--- src/rtl/sodor5_verif_pkg.sv ---
// sodor5_verif_pkg: shared state encoding, constants and LFSR helpers for the sodor5 stimulus sequencer.
package sodor5_verif_pkg;

    typedef enum logic [2:0] {
        S_IDLE,
        S_RF_INIT,
        S_DMEM_INIT,
        S_RUN,
        S_DRAIN,
        S_DONE
    } state_t;

    localparam logic [31:0] NOP       = 32'h00000013;
    localparam logic [6:0]  OPC_RTYPE = 7'b0110011;
    localparam logic [31:0] LFSR_POLY = 32'h80200003;

    function automatic logic [31:0] lfsr_next(input logic [31:0] x);
        return (x >> 1) ^ (x[0] ? LFSR_POLY : 32'd0);
    endfunction

    // An all-zero state would lock the LFSR, so zero seeds become 1.
    function automatic logic [31:0] fix_seed(input logic [31:0] s);
        return (s == 32'd0) ? 32'd1 : s;
    endfunction

endpackage

--- src/rtl/sodor5_lfsr32.sv ---
// sodor5_lfsr32: 32-bit Galois LFSR with seed load and advance enable.
module sodor5_lfsr32 #(
    parameter logic [31:0] RESET_SEED = 32'h00000001
) (
    input  logic        clk,
    input  logic        reset_n,
    input  logic        load,
    input  logic [31:0] seed,
    input  logic        advance,
    output logic [31:0] value
);
    import sodor5_verif_pkg::*;

    always_ff @(posedge clk or negedge reset_n) begin
        if (!reset_n)
            value <= fix_seed(RESET_SEED);
        else if (load)
            value <= fix_seed(seed);
        else if (advance)
            value <= lfsr_next(value);
    end

endmodule

--- src/rtl/sodor5_stim_sequencer.sv ---
// sodor5_stim_sequencer: initializes RF/DMEM under core reset, then streams random R-type
// instructions with valid/ready flow control followed by a NOP drain.
module sodor5_stim_sequencer #(
    parameter int          NUM_REGS     = 32,
    parameter int          DMEM_WORDS   = 16,
    parameter int          NUM_INSTRS   = 100,
    parameter int          DRAIN_CYCLES = 5,
    parameter logic [31:0] SEED         = 32'h000003F2,
    localparam int         AW           = $clog2(DMEM_WORDS)
) (
    input  logic          clk,
    input  logic          reset_n,
    input  logic          start,
    input  logic          instr_ready,
    output logic          rf_we,
    output logic [4:0]    rf_waddr,
    output logic [31:0]   rf_wdata,
    output logic          dmem_we,
    output logic [AW-1:0] dmem_waddr,
    output logic [31:0]   dmem_wdata,
    output logic          core_reset,
    output logic [31:0]   instr,
    output logic          instr_valid,
    output logic          busy,
    output logic          done,
    output logic [15:0]   instr_count
);
    import sodor5_verif_pkg::*;

    localparam logic [15:0] RF_LAST    = 16'(NUM_REGS - 1);
    localparam logic [15:0] DMEM_LAST  = 16'(DMEM_WORDS - 1);
    localparam logic [15:0] INSTR_LAST = 16'(NUM_INSTRS - 1);
    localparam logic [15:0] DRAIN_LAST = 16'(DRAIN_CYCLES - 1);

    state_t      state, state_nxt;
    logic [15:0] idx;
    logic [31:0] lfsr;
    logic        idle_like, launch, xfer;

    assign idle_like = (state == S_IDLE) || (state == S_DONE);
    assign launch    = idle_like && start;
    assign xfer      = instr_valid && instr_ready;

    sodor5_lfsr32 #(.RESET_SEED(SEED)) u_lfsr (
        .clk     (clk),
        .reset_n (reset_n),
        .load    (launch),
        .seed    (SEED),
        .advance ((state == S_RF_INIT) || (state == S_RUN && xfer)),
        .value   (lfsr)
    );

    always_ff @(posedge clk or negedge reset_n) begin
        if (!reset_n)
            state <= S_IDLE;
        else
            state <= state_nxt;
    end

    always_comb begin
        state_nxt = state;
        case (state)
            S_IDLE, S_DONE: state_nxt = start ? S_RF_INIT : state;
            S_RF_INIT:      state_nxt = (idx == RF_LAST) ? S_DMEM_INIT : state;
            S_DMEM_INIT:    state_nxt = (idx == DMEM_LAST) ? S_RUN : state;
            S_RUN:          state_nxt = (xfer && instr_count == INSTR_LAST) ? S_DRAIN : state;
            S_DRAIN:        state_nxt = (xfer && idx == DRAIN_LAST) ? S_DONE : state;
            default:        state_nxt = S_IDLE;
        endcase
    end

    // One index serves every phase; it restarts at 0 whenever the phase changes.
    always_ff @(posedge clk or negedge reset_n) begin
        if (!reset_n)
            idx <= 16'd0;
        else if (state_nxt != state)
            idx <= 16'd0;
        else if (state == S_RF_INIT || state == S_DMEM_INIT || (state == S_DRAIN && xfer))
            idx <= idx + 16'd1;
    end

    always_ff @(posedge clk or negedge reset_n) begin
        if (!reset_n)
            instr_count <= 16'd0;
        else if (launch)
            instr_count <= 16'd0;
        else if (state == S_RUN && xfer)
            instr_count <= instr_count + 16'd1;
    end

    always_comb begin
        rf_we       = state == S_RF_INIT;
        rf_waddr    = idx[4:0];
        rf_wdata    = lfsr;
        dmem_we     = state == S_DMEM_INIT;
        dmem_waddr  = idx[AW-1:0];
        dmem_wdata  = {8{idx[3:0]}};
        core_reset  = (state == S_IDLE) || (state == S_RF_INIT) || (state == S_DMEM_INIT);
        instr_valid = (state == S_RUN) || (state == S_DRAIN);
        instr       = (state == S_RUN) ? {7'd0, lfsr[17:13], lfsr[12:8], lfsr[7:5], lfsr[4:0], OPC_RTYPE} : NOP;
        busy        = !idle_like;
        done        = state == S_DONE;
    end

endmodule

--- config.mk ---
export PLATFORM = asap7
export DESIGN_NAME = sodor5_stim_sequencer
export DESIGN_NICKNAME = d
export VERILOG_FILES = /design/src/rtl/sodor5_verif_pkg.sv /design/src/rtl/sodor5_lfsr32.sv /design/src/rtl/sodor5_stim_sequencer.sv
export SDC_FILE = /design/constraint.sdc
export NUM_CORES = 1
export LEC_CHECK = 0
export BUFFER_PORTS_ARGS = -buffer_cell BUFx4_ASAP7_75t_R
export CORE_MARGIN = 1.2
export CORE_UTILIZATION = 41
export CORNER = BC
export DETAILED_ROUTE_END_ITERATION = 6
export PLACE_DENSITY = 0.66
export SYNTH_ARGS = -nofsm -noshare
export SYNTH_HDL_FRONTEND = slang
export SYNTH_SLANG_ARGS = --single-unit
--- constraint.sdc ---
# times in ps, capacitances in fF
create_clock -name clk -period 387 [get_ports clk]
set_input_delay 77.4 -clock clk [delete_from_list [all_inputs] [get_ports clk]]
set_output_delay 77.4 -clock clk [all_outputs]
set_load 5 [all_outputs]
==> results.toml, run 1 <==
[timing]
grt_setup_unrepaired = "no"
fmax_ghz = 3.11
fin_worst_skew_ps = 3.71
finalCriticalPeriod_ps = 321
slew_viol_final = 0
finalCritPeriodShare_pct = 83.1
tns_ps = 0
setup_violations = 0
worst_slack_ps = 65.6
relSlewSlack_pct = 48.9
tightestPinTransition_ps = 163
final_hold_viol_count = 0

[final_layout]
area_growth_pct = 24.2
n_fill_cell = 735
antenna_cells = 0
fin_nets = 580
layout-drive-gt1-share_pct = 37.0
final_cell_count_no_fill = 667
stdcell_area_um2 = 72.1

[clock_tree]
clk_pin_slew_ps = 18
cts_made_buffers = 9
clockBufferDepth = 2
cts_tree = "done"
worstSkewPairLatency_ps = 48
post_cts_resized = 0
cts_max_level = 3
clock-root-buffer = "BUFx4"
cts_setup_buffers = 0
cts-hold-fix-buffers = 0
clock_sinks = 67

[place]
place.gp.congestion = 0.535
hpwl_um = 900
dp_slack_ps = 99.6
dp_cells = 651
place.port_buffers = 117
place_area_um2 = 70.6

[critical_path]
crit_family = "simple AND/OR/NAND/NOR gates"
crit_slowest_cell = "DFFASRHQNx1"
cp_max_fo = 22
start_kind = "flop"
worstPathCellList = "OR2x2, NOR2x1, OR2x2, BUFx4"
path_class = "flop to primary output"
rr_startpoint = "state[0]"
timing.rr.end = "idx[4]"
r2r_setup_slack_ps = 97
reg2reg_depth = 6
critPathMaxStageDelay_ps = 67
cp_num_buf_inv = 1
worstPathArrival_ps = 244
worstSetupStartpoint = "state[0]"
critPathRequiredTime_ps = 310
cp_common_cell = "OR2x2"
endpoint_kind = "primary output"

[logic_synthesis]
synth_top_area_share_pct = 43.7
ys.warnings.count = 1
synth_area_um2 = 58.1
netlist_top_cells_area = "DFFASRHQNx1, BUFx2, OAI21x1"
ys_types = 32
netlist_instances = 442
synth.avg_cell_area_um2 = 0.131
ys_seq_area_share_pct = 43.7
synth-seq-cells = 67
synth_largest_area_cell = "DFFASRHQNx1"
synthArstFlopShare_pct = 100
synthFlopType = "DFFASRHQNx1"

[die]
die_area_um2 = 204
ios = 131
rows = 43
die_h_um = 14.3
die_w_um = 14.3
initial_utilization_pct = 42.3
core_um2 = 137

[min_path]
min-delay-start = "u_lfsr.value[26]"
hold_class = "flop to flop"
holdPathStages = 1
holdPathEnd = "u_lfsr.value[26]"

[routing]
drc = 0
ant_nets = 0
routedWlPerCell_um = 1.79
first_pass_iters = 3
first_iter_violations = 111
vias = 4149
viasPerCell = 6.22
routed_wl_mm = 1.20

[power]
p_leak_nw = 38.9
total_power_mw = 1.66
ir_worst_vdd_mv = 4.90
power.density_nw_per_um2 = 23000

[global_route]
grt_pass1_vias = 3963
grt_overflow = 0
grtUsageTotal_pct = 7.34
grt_first_pass_wirelength_mm = 1.98
grt_start_max_net_pins = 68

[outcome]
outcome = "completed"

[job]
maxCapViolations = 0
## cell type report
class | count | area [µm²] | share of cell area (%)
Sequential cell | 67 | 25.4 | 35.2
Multi-Input combinational cell | 236 | 24.2 | 33.6
Timing Repair Buffer | 120 | 12.2 | 16.9
Tie cell | 80 | 3.50 | 4.85
Inverter | 62 | 2.73 | 3.78
Tap cell | 86 | 2.51 | 3.48
Clock buffer | 9 | 0.919 | 1.27
Clock inverter | 7 | 0.612 | 0.849
## cells in the mapped netlist (all sizes together) (9+ instances only)
library cell   n
NAND2         21
XNOR2          9
BUF           75
OR2           14
INV           62
AO21          12
AND2          37
OR3           38
OR4           11
DFFASRHQN     67
OAI21         30
AND3          27
## flip-flops by register name, indices dropped and copies added (netlist names)
name	count
u_lfsr.value	32
instr_count	16
state	3
idx	16
## kinds of logic (layout without fill, tap and decap cells)
kind of cell | Yosys count | after routing | synth area share [%]
compound gates | 52 | 52 | 10.2
simple gates | 168 | 168 | 27.1
flops | 67 | 67 | 43.7
other cells | 2 | 80 | 0.151
buf+inv | 137 | 198 | 14.3
xor+xnor | 16 | 16 | 4.42
## cell usage in the layout (no fill, tap or decap), types with 9 or more instances in the layout
cell type | synthesis | final
OAI21x1 | 30 | 30
BUFx4 | 0 | 126
AO21x1 | 12 | 12
AND2x2 | 30 | 30
TIELOx1 | 1 | 10
NAND2x1 | 21 | 21
AND3x1 | 27 | 27
TIEHIx1 | 1 | 70
OR2x2 | 13 | 13
DFFASRHQNx1 | 67 | 67
INVx1 | 61 | 61
OR3x1 | 37 | 37
XNOR2x2 | 9 | 9
OR4x1 | 10 | 10
## layer usage
metal	up-vias	wire length [µm]	GRT usage, %
M7	-	0	0
M2	2197	444	15.6
M1	1567	-	-
M5	0	55	2.64
M4	95	97	2.87
M3	290	598	14.7
M6	0	0	0
## how the worst max path moves through the flow
stage | cells after the start | to | slack, ps
after floorplan | 6 | instr_count[15] | 150
after global placement | 6 | idx[4] | 104
after detailed placement | 6 | idx[4] | 100
after CTS | 4 | instr_valid | 62
after global routing | 4 | instr_valid | 52
final | 4 | instr_valid | 66
## power breakdown
group	internal, mW	leakage [nW]	switching (mW)
sequential	0.316	7.17	0.0912
clock	0.0671	1.14	0.107
combinational	0.468	30.6	0.606
## metrics by stage
step,utilization [%],hold slack [ps]
4_1_cts,52.5,40.5
5_1_grt,52.5,41.5
3_3_place_gp,51.4,40.0
3_5_place_dp,51.4,40.4
6_report,52.5,40.2
2_1_floorplan,-,38.6
(Power assumes the default switching activity.)
==> inputs of run 2 (changes only) <==
Settings changed: PLACE_DENSITY 0.66 to 0.69.
Clock period 387 ps to 260 ps, I/O delays scaled along.
==> run 2 against run 1 <==
Via count up 0.63%. Clock power up 87%. Power up 55%. First-iteration DRC count down 23%. Clock skew down 0.84 ps. Flip-flop and latch count unchanged. Non-clock buffer count up 14.
==> results.toml, run 2 (synthesized netlist as in run 1, its figures left out) <==
[power]
p_seq_share_pct = 22.8
clkPwrFrac_pct = 12.6
p_int_mw = 1.40
power.density_nw_per_um2 = 34800
swShare_pct = 45.7
ir_worst_vdd_mv = 7.65
p_switching_mw = 1.18
total_power_mw = 2.57
p_leak_nw = 41.3
pwr-share-comb_pct = 64.5

[routing]
viasPerCell = 6.15
routed_wl_mm = 1.19
ant_nets = 0
vias = 4175
first_pass_iters = 3
routedWlPerCell_um = 1.75
drc = 0
first_iter_violations = 85

[critical_path]
cp_max_fo = 21
endpoint_kind = "primary output"
path_class = "flop to primary output"
timing.rr.end = "idx[4]"
worstPathCellList = "INVx2, NOR2x1, BUFx3, AND2x2, BUFx4"
critPathRequiredTime_ps = 208
reg2reg_depth = 6
start_kind = "flop"
worstPathArrival_ps = 196
rr_startpoint = "instr_count[6]"
critPathMaxStageDelay_ps = 46
r2r_setup_slack_ps = 17
crit_slowest_cell = "DFFASRHQNx1"

[die]
core_um2 = 137
die_area_um2 = 204
die_w_um = 14.3
initial_utilization_pct = 42.3
rows = 43
ios = 131
die_h_um = 14.3

[place]
dp_slack_ps = 20.0
place.port_buffers = 117
hpwl_um = 902
place_area_um2 = 71.9
dp_cells = 665
place.gp.congestion = 0.530

[timing]
final_hold_viol_count = 0
finalCriticalPeriod_ps = 248
slew_viol_final = 0
tns_ps = 0
worst_slack_ps = 11.8
finalCritPeriodShare_pct = 95.5
relSlewSlack_pct = 51.3
fmax_ghz = 4.03
fin_worst_skew_ps = 2.86
holdWs_ps = 22.5
setup_violations = 0
tightestPinTransition_ps = 156
grt_setup_unrepaired = "no"

[final_layout]
final_cell_count_no_fill = 679
largestRegisters = "u_lfsr.value x32, idx x16, instr_count x16"
n_fill_cell = 764
layout-drive-gt1-share_pct = 38.3
fin_nets = 594
regArea_um2 = 25.4
layout_common_cells = "BUFx4, TIEHIx1, DFFASRHQNx1"
antenna_cells = 0
fin_util_pct = 53.8
top_register = "u_lfsr.value"
largest_reg_flops = 32
final_common_cell = "BUFx4"
area_growth_pct = 27.3
stdcell_area_um2 = 73.9
multi_input_area_um2 = 24.2

[clock_tree]
cts_made_buffers = 9
clk_pin_slew_ps = 15
cts_max_level = 3
worstSkewPairLatency_ps = 46
clock-root-buffer = "BUFx4"
clockBufferDepth = 2
post_cts_resized = 0
cts_setup_buffers = 0
cts_tree = "done"
clock_sinks = 67
cts-hold-fix-buffers = 0

[global_route]
grt_pass1_vias = 3942
grt_start_max_net_pins = 68
grt_overflow = 0
grtUsageTotal_pct = 7.16
grt_first_pass_wirelength_mm = 1.95

[job]
maxCapViolations = 0

[outcome]
outcome = "completed"

[min_path]
hold_class = "primary input to async pin"
run 2: cell types whose count changed in the layout (fill, tap and decap cells not counted), sizes merged:
| cell | delta |
|---|---|
| INV | -7 |
| BUF | +19 |
run 2: worst max-delay path by stage:
stage,startpoint,depth (start not counted),endpoint
CTS,state[2],5,instr[16]
detailed placement,instr_ready,7,idx[4]
floorplan,instr_count[0],7,idx[0]
finish,state[2],5,instr[7]
global placement,instr_ready,7,idx[4]
global route,state[2],5,instr[16]
run 2: cell type report:
cell class,instances,area share [%]
tie cells,80,4.74
multi-input cells,236,32.8
well taps,86,3.39
clock buffers,14,2.66
flip-flops and latches,67,34.4
inverters,62,3.69
repair buffers,134,18.3
run 2: power groups by stage:
stage	Clock [mW]	Combinational [mW]	Sequential [mW]
floorplan	0	1.31	0.573
global placement	0	1.66	0.594
detailed placement	0	1.67	0.597
CTS	0.329	1.67	0.588
global route	0.343	1.72	0.597
finish	0.325	1.66	0.588
run 2: worst max-delay path: cells and delay by family, from the launching register on:
family,cells,cell delay (ps)
flops,1,46
buf+inv,3,62
simple gates,2,35
run 2: layer usage:
metal | GRT usage (%) | vias to the layer above | routed length (µm)
M3 | 13.2 | 243 | 557
M6 | 0 | 0 | 0
M7 | 0 | - | 0
M1 | - | 1593 | -
M5 | 3.16 | 0 | 60
M2 | 16.5 | 2251 | 469
M4 | 2.40 | 88 | 98
==> inputs of run 3 (changes only) <==
Settings changed: CTS_CLUSTER_SIZE set to 30, PLACE_DENSITY 0.69 to 0.66, SYNTH_HIERARCHICAL set to 1, SYNTH_MINIMUM_KEEP_SIZE set to 0.
Clock period 260 ps to 312 ps, I/O delays scaled along.
==> run 3 against run 2 <==
Die area rose by 7.7%. Flip-flop and latch count did not move. Clock power fell by 27%. Core utilization fell by 0.67 points. Power fell by 16%. Setup slack improved by 19 ps. Critical path depth fell by 1.
==> results.toml, run 3 <==
[global_route]
top_usage_layer = "M2"
grt_start_max_net_pins = 68
grtUsageTotal_pct = 7.50
grt_pass1_vias = 4387
m4_usage_pct = 2.39
grt_first_pass_wirelength_mm = 2.19
grt_overflow = 0
m3_usage_pct = 14.9
use_m2_pct = 16.2

[power]
ir_worst_vdd_mv = 5.40
power.density_nw_per_um2 = 27000
total_power_mw = 2.15
p_leak_nw = 42.1

[clock_tree]
clock_sinks = 67
cts_tree = "done"
cts_max_level = 3
post_cts_resized = 0
clock-root-buffer = "BUFx4"
cts_made_buffers = 9
cts-hold-fix-buffers = 0
clockBufferDepth = 2
clk_pin_slew_ps = 16
cts_setup_buffers = 0
worstSkewPairLatency_ps = 47

[die]
die_w_um = 14.8
initial_utilization_pct = 42.2
die_h_um = 14.8
core_um2 = 150
die_area_um2 = 220
ios = 131
rows = 45

[timing]
fin_worst_skew_ps = 2.94
finalCritPeriodShare_pct = 90.2
relSlewSlack_pct = 41.3
grt_setup_unrepaired = "no"
finalCriticalPeriod_ps = 281
fmax_ghz = 3.55
worst_slack_ps = 30.6
slew_viol_final = 0
tns_ps = 0
tightestPinTransition_ps = 188
final_hold_viol_count = 0
setup_violations = 0

[job]
maxCapViolations = 0

[critical_path]
timing.rr.end = "idx[2]"
worstPathArrival_ps = 219
rr_startpoint = "state[2]"
r2r_setup_slack_ps = 48
reg2reg_depth = 7
endpoint_kind = "primary output"
worstSetupStartpoint = "state[2]"
path_class = "flop to primary output"
critPathRequiredTime_ps = 250
endpoint = "rf_we"
start_kind = "flop"
cp_max_fo = 9

[routing]
wl_m3_um = 658
routed_wl_mm = 1.33
m2_length_um = 509
routedWlPerCell_um = 1.71
vias = 4732
first_pass_iters = 4
first_iter_violations = 128
drc = 0
ant_nets = 0
viasPerCell = 6.07
wl_m4_um = 101

[logic_synthesis]
synth_area_um2 = 63.5
netlist_instances = 487
synth_largest_area_cell = "DFFASRHQNx1"
netlist_top_cells_area = "DFFASRHQNx1, BUFx2, OA211x2"
yosysMostFrequentCell = "DFFASRHQNx1"
synth_top_area_share_pct = 40.0
synth-seq-cells = 67
synthFlopType = "DFFASRHQNx1"
yosys-top-cells-count = "DFFASRHQNx1, BUFx2, INVx1"
synthArstFlopShare_pct = 100
ys_types = 35
ys.warnings.count = 33
synth.avg_cell_area_um2 = 0.130
ys_seq_area_share_pct = 40.0

[final_layout]
final_cell_count_no_fill = 779
largest_reg_flops = 32
largestRegisters = "u_lfsr/value x32, idx x16, instr_count x16"
antenna_cells = 0
final_common_cell = "BUFx4"
n_fill_cell = 854
area_growth_pct = 25.8
layout_common_cells = "BUFx4, TIEHIx1, DFFASRHQNx1"
top_register = "u_lfsr/value"
fin_nets = 688
layout-drive-gt1-share_pct = 38.2

[place]
dp_slack_ps = 54.6
place.port_buffers = 117
dp_cells = 763
hpwl_um = 998
place.gp.congestion = 0.536

[min_path]
hold_class = "primary input to async pin"

[outcome]
outcome = "completed"
run 3: changes by cell type after synthesis, moves of 5 or more:
| cell | before | now |
|---|---|---|
| AND2x2 | 30 | 22 |
| OA211x2 | 4 | 37 |
| NOR2x1 | 4 | 9 |
| AND3x1 | 27 | 40 |
| OR4x1 | 10 | 16 |
| AO21x2 | 0 | 29 |
| OR2x2 | 13 | 8 |
| OAI21x1 | 30 | 10 |
| NAND2x1 | 21 | 38 |
| AND2x4 | 7 | 0 |
| OR3x1 | 37 | 10 |
| BUFx2 | 70 | 65 |
run 3: per-stage QoR:
| step | area, µm² | hold WS [ps] | utilization (%) |
|---|---|---|---|
| after floorplan | 69.6 | 36.6 | - |
| after global placement | 78.1 | 51.1 | 52.0 |
| after detailed placement | 78.1 | 51.6 | 52.0 |
| after CTS | 79.9 | 39.9 | 53.1 |
| after global routing | 79.9 | 23.6 | 53.1 |
| final | 79.9 | 24.1 | 53.1 |
run 3: cells by family (layout without fill, tap and decap cells):
logic type | Yosys count | in the layout | share of synthesized area [%]
flops | 67 | 67 | 40.0
buf+inv | 144 | 205 | 15.5
compound gates | 94 | 94 | 16.4
other cells | 3 | 144 | 0.207
simple gates | 160 | 160 | 23.0
xor+xnor | 19 | 19 | 4.82
run 3: worst max-delay path: stages, from the launching register on:
cell and delay (ps):
DFFASRHQNx1 63, INVx1 33, OR3x1 38, INVx1 13, BUFx4 24
run 3: area by class of cell:
type,count,area [µm²],area share (%)
multi-input cells,273,28.1,35.2
flip-flops and latches,67,25.4,31.8
repair buffers,125,12.8,16.0
tie cells,144,6.30,7.89
inverters,64,2.84,3.56
well taps,90,2.62,3.29
clock buffers,15,1.66,2.08
clock inverters,1,0.0729,0.0913
run 3: worst min path at each step:
stage / slack, ps / cells past startpoint / from / endpoint
global route: 24 / 1 / reset_n / u_lfsr/value[14]
detailed placement: 52 / 2 / idx[14] / idx[14]
finish: 24 / 1 / reset_n / u_lfsr/value[13]
global placement: 51 / 2 / idx[14] / idx[14]
floorplan: 37 / 0 / reset_n / u_lfsr/value[1]
CTS: 40 / 1 / reset_n / u_lfsr/value[13]
run 3: metal layers:
layer / part of all wire [%] / vias up
M7: 0 / -
M6: 0 / 0
M5: 4.7 / 0
M4: 7.6 / 99
M3: 49 / 286
M2: 38 / 2525
M1: - / 1822
run 3: report_power, final:
part,internal (mW),switching (mW)
clock,0.125,0.112
combinational,0.691,0.723
sequential,0.414,0.0876
total,1.23,0.922
